$ cat src/rtl/reg_file_sb_pkg.sv
// Shared types and default sizes for the reg_file_sb register file with busy scoreboard.
package reg_file_sb_pkg;

  localparam int XLEN_DEF  = 32;
  localparam int NREGS_DEF = 32;

  typedef enum logic {
    CLEAR = 1'b0,
    IDLE  = 1'b1
  } state_e;

endpackage

$ cat src/rtl/reg_file_sb_scoreboard.sv
// Busy-bit vector: one pending flag per register, set wins over clear, bit 0 never busy.
module reg_file_sb_scoreboard
  import reg_file_sb_pkg::*;
#(
  parameter  int NREGS = NREGS_DEF,
  localparam int AW    = $clog2(NREGS)
) (
  input  logic             clk,
  input  logic             rst,
  input  logic             set_en,
  input  logic [AW-1:0]    set_addr,
  input  logic             clr_en,
  input  logic [AW-1:0]    clr_addr,
  output logic [NREGS-1:0] busy_vec
);

  logic [NREGS-1:0] busy_d;
  logic [NREGS-1:0] busy_q;

  // Set is applied after clear so a same-address issue leaves the bit pending.
  always_comb begin
    busy_d = busy_q;
    if (clr_en) busy_d[clr_addr] = 1'b0;
    if (set_en) busy_d[set_addr] = 1'b1;
    busy_d[0] = 1'b0;
  end

  always_ff @(posedge clk or posedge rst) begin
    if (rst) busy_q <= '0;
    else     busy_q <= busy_d;
  end

  assign busy_vec = busy_q;

endmodule

$ cat src/rtl/reg_file_sb.sv
// Register file with busy scoreboard and a sequential clear sweep after reset / on request.
// Optional write-to-read bypass enabled by defining REG_FILE_SB_BYPASS_EN.
module reg_file_sb
  import reg_file_sb_pkg::*;
#(
  parameter  int XLEN  = XLEN_DEF,
  parameter  int NREGS = NREGS_DEF,
  localparam int AW    = $clog2(NREGS)
) (
  input  logic            CLK,
  input  logic            RST,
  input  logic            WR_EN,
  input  logic [AW-1:0]   WR_ADDR,
  input  logic [XLEN-1:0] WR_DATA,
  input  logic [AW-1:0]   RD_ADDR1,
  input  logic [AW-1:0]   RD_ADDR2,
  output logic [XLEN-1:0] RS1,
  output logic [XLEN-1:0] RS2,
  input  logic            ISSUE_EN,
  input  logic [AW-1:0]   ISSUE_ADDR,
  output logic            BUSY1,
  output logic            BUSY2,
  input  logic            CLR_START,
  output logic            CLR_BUSY
);

  localparam logic [AW-1:0] LAST = AW'(NREGS - 1);

  state_e          state_d, state_q;
  logic [AW-1:0]   cnt_d, cnt_q;
  logic [XLEN-1:0] regs_d [NREGS];
  logic [XLEN-1:0] regs_q [NREGS];
  logic [NREGS-1:0] busy_vec;
  logic            idle, wr_ok, iss_ok;
  logic [AW-1:0]   rd_addr [2];
  logic [XLEN-1:0] rs [2];
  logic            busy [2];

  assign idle   = (state_q == IDLE);
  assign wr_ok  = idle && WR_EN && (WR_ADDR != '0);
  assign iss_ok = idle && ISSUE_EN && (ISSUE_ADDR != '0);

  always_comb begin
    state_d = state_q;
    cnt_d   = cnt_q;
    case (state_q)
      CLEAR: begin
        if (cnt_q == LAST) state_d = IDLE;
        else               cnt_d   = cnt_q + AW'(1);
      end
      IDLE: begin
        if (CLR_START) begin
          state_d = CLEAR;
          cnt_d   = '0;
        end
      end
      default: state_d = CLEAR;
    endcase
  end

  always_ff @(posedge CLK or posedge RST) begin
    if (RST) begin
      state_q <= CLEAR;
      cnt_q   <= '0;
    end else begin
      state_q <= state_d;
      cnt_q   <= cnt_d;
    end
  end

  // Data is never reset; the sweep zeroes one entry per cycle instead.
  always_comb begin
    regs_d = regs_q;
    if (!idle)      regs_d[cnt_q]   = '0;
    else if (wr_ok) regs_d[WR_ADDR] = WR_DATA;
  end

  always_ff @(posedge CLK) begin
    regs_q <= regs_d;
  end

  reg_file_sb_scoreboard #(.NREGS(NREGS)) u_sb (
    .clk      (CLK),
    .rst      (RST),
    .set_en   (iss_ok),
    .set_addr (ISSUE_ADDR),
    .clr_en   (wr_ok || !idle),
    .clr_addr (idle ? WR_ADDR : cnt_q),
    .busy_vec (busy_vec)
  );

  assign rd_addr[0] = RD_ADDR1;
  assign rd_addr[1] = RD_ADDR2;

  always_comb begin
    for (int p = 0; p < 2; p++) begin
      rs[p]   = '0;
      busy[p] = 1'b0;
      if (idle && rd_addr[p] != '0) begin
        rs[p]   = regs_q[rd_addr[p]];
        busy[p] = busy_vec[rd_addr[p]];
`ifdef REG_FILE_SB_BYPASS_EN
        if (wr_ok && WR_ADDR == rd_addr[p]) begin
          rs[p]   = WR_DATA;
          busy[p] = iss_ok && (ISSUE_ADDR == rd_addr[p]);
        end
`endif
      end
    end
  end

  assign RS1      = rs[0];
  assign RS2      = rs[1];
  assign BUSY1    = busy[0];
  assign BUSY2    = busy[1];
  assign CLR_BUSY = (state_q == CLEAR);

endmodule

$ cat config.mk
export PLATFORM = asap7
export DESIGN_NAME = reg_file_sb
export DESIGN_NICKNAME = d
export VERILOG_FILES = /design/src/rtl/reg_file_sb_pkg.sv /design/src/rtl/reg_file_sb_scoreboard.sv /design/src/rtl/reg_file_sb.sv
export SDC_FILE = /design/constraint.sdc
export NUM_CORES = 2
export LEC_CHECK = 0
export BUFFER_PORTS_ARGS = -buffer_cell BUFx3_ASAP7_75t_R
export CAP_MARGIN = 25
export CORE_UTILIZATION = 50
export CORNER = BC
export DETAILED_ROUTE_END_ITERATION = 8
export PLACE_DENSITY_LB_ADDON = 0.1
export SLEW_MARGIN = 20
export SYNTH_ARGS = -nofsm -noshare
export SYNTH_HDL_FRONTEND = slang
export SYNTH_SLANG_ARGS = --single-unit
$ cat constraint.sdc
# times in ps, capacitances in fF
create_clock -name CLK -period 290 [get_ports CLK]
set_clock_uncertainty 15 [all_clocks]
set_input_delay 29 -clock CLK [delete_from_list [all_inputs] [get_ports CLK]]
set_output_delay 29 -clock CLK [all_outputs]
set_load 5 [all_outputs]
==> results.py <==
metrics = {
    "timing": {
        "fmax_ghz": 2.96,
        "finalHoldViolCount": 0,
        "max_slew_margin_pct": 45.3,
        "slew_violations": 0,
        "fin_hold_ws_ps": 7.22,
        "finalSetupViolCount": 990,
        "tightest_slew_ps": 175,
        "rsz0062_at_grt": "true",
        "final.period_utilization_pct": 116,
        "finalCriticalPeriod_ps": 338,
        "fin_ws_ps": -47.7,
    },
    "synthesis": {
        "synth_cell_type_count": 36,
        "synth_warnings": 1,
        "yosys-top-cells-area": "DFFHQNx1, AO32x1, AO21x1",
        "syn_area_per_cell_um2": 0.119,
        "yosys.area.top_type_share_pct": 35.6,
        "ys_seq_area_share_pct": 37.2,
        "ys.flop_type": "DFFHQNx1",
        "netlist_area_um2": 840,
        "synth-seq-cells": 1061,
        "synthCells": 7037,
        "synthArstFlopShare_pct": 3.49,
        "synth_largest_area_cell": "DFFHQNx1",
    },
    "grt": {
        "grt_pass1_wl_um": 42600,
        "grt_max_degree": 58,
        "track_usage_pct": 19.4,
        "grt-ovfl-total": 0,
        "grt_pass1_vias": 61739,
    },
    "route": {
        "drt-m2-wl_um": 9890,
        "num_vias": 76657,
        "routed_wl_um": 33100,
        "first_iter_violations": 2585,
        "firstDrtPassIters": 5,
        "drtAntennaViolNets": 0,
        "dr_wl_m3_um": 15700,
        "avgViaCountPerCell": 9.84,
        "wl_m4_um": 6070,
        "post_drt_wl_per_cell_um": 4.25,
        "drc": 0,
    },
    "worst_setup_path": {
        "critPathRequiredTime_ps": 246,
        "worst_path_max_delay_cell": "DFFASRHQNx1",
        "cp_num_buf_inv": 5,
        "crit_fanout": 5,
        "crit_arrival_ps": 294,
        "path_cells": "INVx2 > BUFx6f > AND3x4 > BUFx3 > BUFx6f > AO32x1 > BUFx3",
        "start_kind": "flip-flop",
        "crit_type": "flip-flop to primary output",
        "critPathCaptureType": "primary output",
        "crit_path_max_incr_delay_ps": 47,
        "critPathTopFamily": "buffers and inverters",
    },
    "cts": {
        "path_clk_slew_ps": 15,
        "clock-sinks": 1061,
        "cts_tree": "done",
        "cts_buffer_depth": 3,
        "cts_max_level": 2,
        "cts_buffers": 57,
        "root_buffer": "BUFx8",
        "clock_latency_ps": 89,
    },
    "min_path": {
        "worstHoldPathType": "input port to flip-flop",
    },
    "power": {
        "p_leak_nw": 664,
        "p_sw_mw": 5.78,
        "clkPwrFrac_pct": 24.1,
        "power_frac_comb_pct": 33.1,
        "power_frac_seq_pct": 42.9,
        "total_power_mw": 18.0,
        "power_density_mw_per_mm2": 19200,
        "p_int_mw": 12.2,
        "max-vdd-ir-drop_uv": 8570,
        "p_sw_share_pct": 32.1,
    },
    "layout": {
        "fin_area_um2": 939,
        "layout-drive-gt1-share_pct": 32.9,
        "antenna_cells": 0,
        "final_nets": 7429,
        "synthToLayoutAreaGrowth_pct": 11.8,
        "fillers": 8839,
    },
    "die": {
        "ios": 124,
        "row_count": 151,
        "coreArea_mm2": 0.00167,
        "fp.dieW_um": 43.0,
        "initial_core_util_pct": 50.3,
        "die_area_mm2": 0.00185,
        "die_y_um": 43.0,
    },
    "placed_design": {
        "place_hpwl_um": 19700,
        "place.gp.congestion": 0.635,
        "io_buffers": 123,
        "post_dp_cell_area_um2": 867,
    },
    "job": {
        "maxCapViolations": 0,
    },
    "run_status": {
        "outcome": "finished, violations left",
        "failed_checks": "setup timing",
    },
}
==> final cells by class <==
cell class / instances / area [um^2] / area share (%)
clock buffer: 92 / 23.2 / 2.47
clock inverter: 10 / 0.846 / 0.0900
inverter: 1059 / 46.6 / 4.96
multi-input combinational: 4119 / 425 / 45.3
sequential: 1061 / 313 / 33.3
tap: 378 / 11.0 / 1.17
tie: 37 / 1.62 / 0.172
timing repair buffer: 1037 / 118 / 12.6
==> cell families (layout without fill, tap and decap cells) <==
logic type / Yosys count / in the layout / synth area share [%]
compound gates: 2640 / 2640 / 34.6
flops: 1061 / 1061 / 37.2
simple gates: 1478 / 1478 / 15.5
xor+xnor: 1 / 1 / 0.0191
other cells: 1 / 37 / 0.00521
buf+inv: 1856 / 2198 / 12.7
==> through the flow <==
step | instances | setup WS [ps] | TNS, ps | utilization [%]
after floorplan | 7073 | 36.8 | 0 | -
after global placement | 7320 | -16.1 | -398 | 51.9
after detailed placement | 7320 | -15.3 | -386 | 51.9
after CTS | 7657 | -49.8 | -2579 | 54.7
after global routing | 7793 | -52.2 | -15917 | 56.3
final | 7793 | -47.7 | -14925 | 56.3
==> sequential cells by signal (all words and copies together) (netlist names) <==
| name | cells |
|---|---|
| regs_q | 1024 |
| cnt_q | 5 |
| idle | 1 |
| u_sb.busy_vec | 31 |
==> cells in the final DEF (no fill, tap or decap), drive strengths merged <==
cell / n
AND3: 23
AOI221: 2
NAND3: 1
OA211: 237
INV: 1069
XNOR2: 1
AOI21: 3
AND4: 9
DFFHQN: 1024
TIEHI: 37
OAI22: 1
OR2: 252
AOI22: 2
OR5: 12
AO32: 1107
OR4: 13
AO22: 210
BUF: 1129
AND2: 660
NOR2: 56
DFFASRHQN: 37
OA21: 36
OR3: 127
NAND2: 325
OAI21: 112
AO221: 113
AO21: 817
==> routing by layer <==
layer	global-route usage [%]	share of wire, %
M2	43.3	30
M3	40.5	47
M4	6.50	18
M5	4.18	4.1
M6	0	0.088
M7	0	0.12
==> cells in the mapped netlist, types with 2 or more instances <==
library cell / count
AND4x2: 2
NAND2x1: 321
BUFx2: 727
OA211x2: 237
INVx1: 1056
DFFHQNx1: 1024
AND2x4: 4
BUFx3: 47
OAI21x1: 112
OA21x2: 36
DFFASRHQNx1: 37
BUFx4f: 14
AO22x1: 210
OR2x2: 252
OR3x1: 127
AOI21x1: 3
OR4x1: 13
NOR2x1: 56
AO32x1: 1107
AO221x1: 113
AND2x2: 656
INVx2: 3
AO21x1: 817
AOI221x1: 2
AND3x1: 23
OR5x1: 12
BUFx6f: 7
AOI22x1: 2
AND4x1: 7
NAND2x2: 4
==> power by group through the flow <==
stage	clock, mW	combinational, mW	sequential [mW]
2_1_floorplan	0	3.78	7.84
3_3_place_gp	0	4.89	7.91
3_5_place_dp	0	4.92	7.92
4_1_cts	4.30	5.20	7.72
5_1_grt	4.46	6.06	7.77
6_report	4.34	5.96	7.73
==> worst register-to-register path: cells and delay by family, from the launching register on <==
kind | cells | stage delay, ps
compound gates | 1 | 29
flops | 1 | 47
simple gates | 2 | 38
buf+inv | 8 | 184
==> timing repair <==
action	4_1_cts	5_1_grt
endpoints found under the setup margin	77	698
hold endpoints to repair	1066	0
cloned	8	58
pin swaps	145	131
hold buffers	191	0
gates resized for setup	127	283
setup buffers	36	83
==> final timing paths <==
kind / cells past startpoint / startpoint / endpoint / slack [ps]
max: 7 / idle$_DFF_PP0_ / RS2[2] / -48
min: 4 / WR_DATA[9] / regs_q[73]$_DFFE_PP_ / 7
max reg2reg: 11 / idle$_DFF_PP0_ / regs_q[915]$_DFFE_PP_ / -31
min reg2reg: 1 / regs_q[1004]$_DFFE_PP_ / regs_q[1004]$_DFFE_PP_ / 26
max in group asynchronous: 7 / RST / cnt_q[1]$_DFFE_PP0P_ / 210
min in group asynchronous: 7 / RST / u_sb.busy_vec[6]$_DFF_PP0_ / 14
Note: power is estimated with default switching activity, not from simulation.
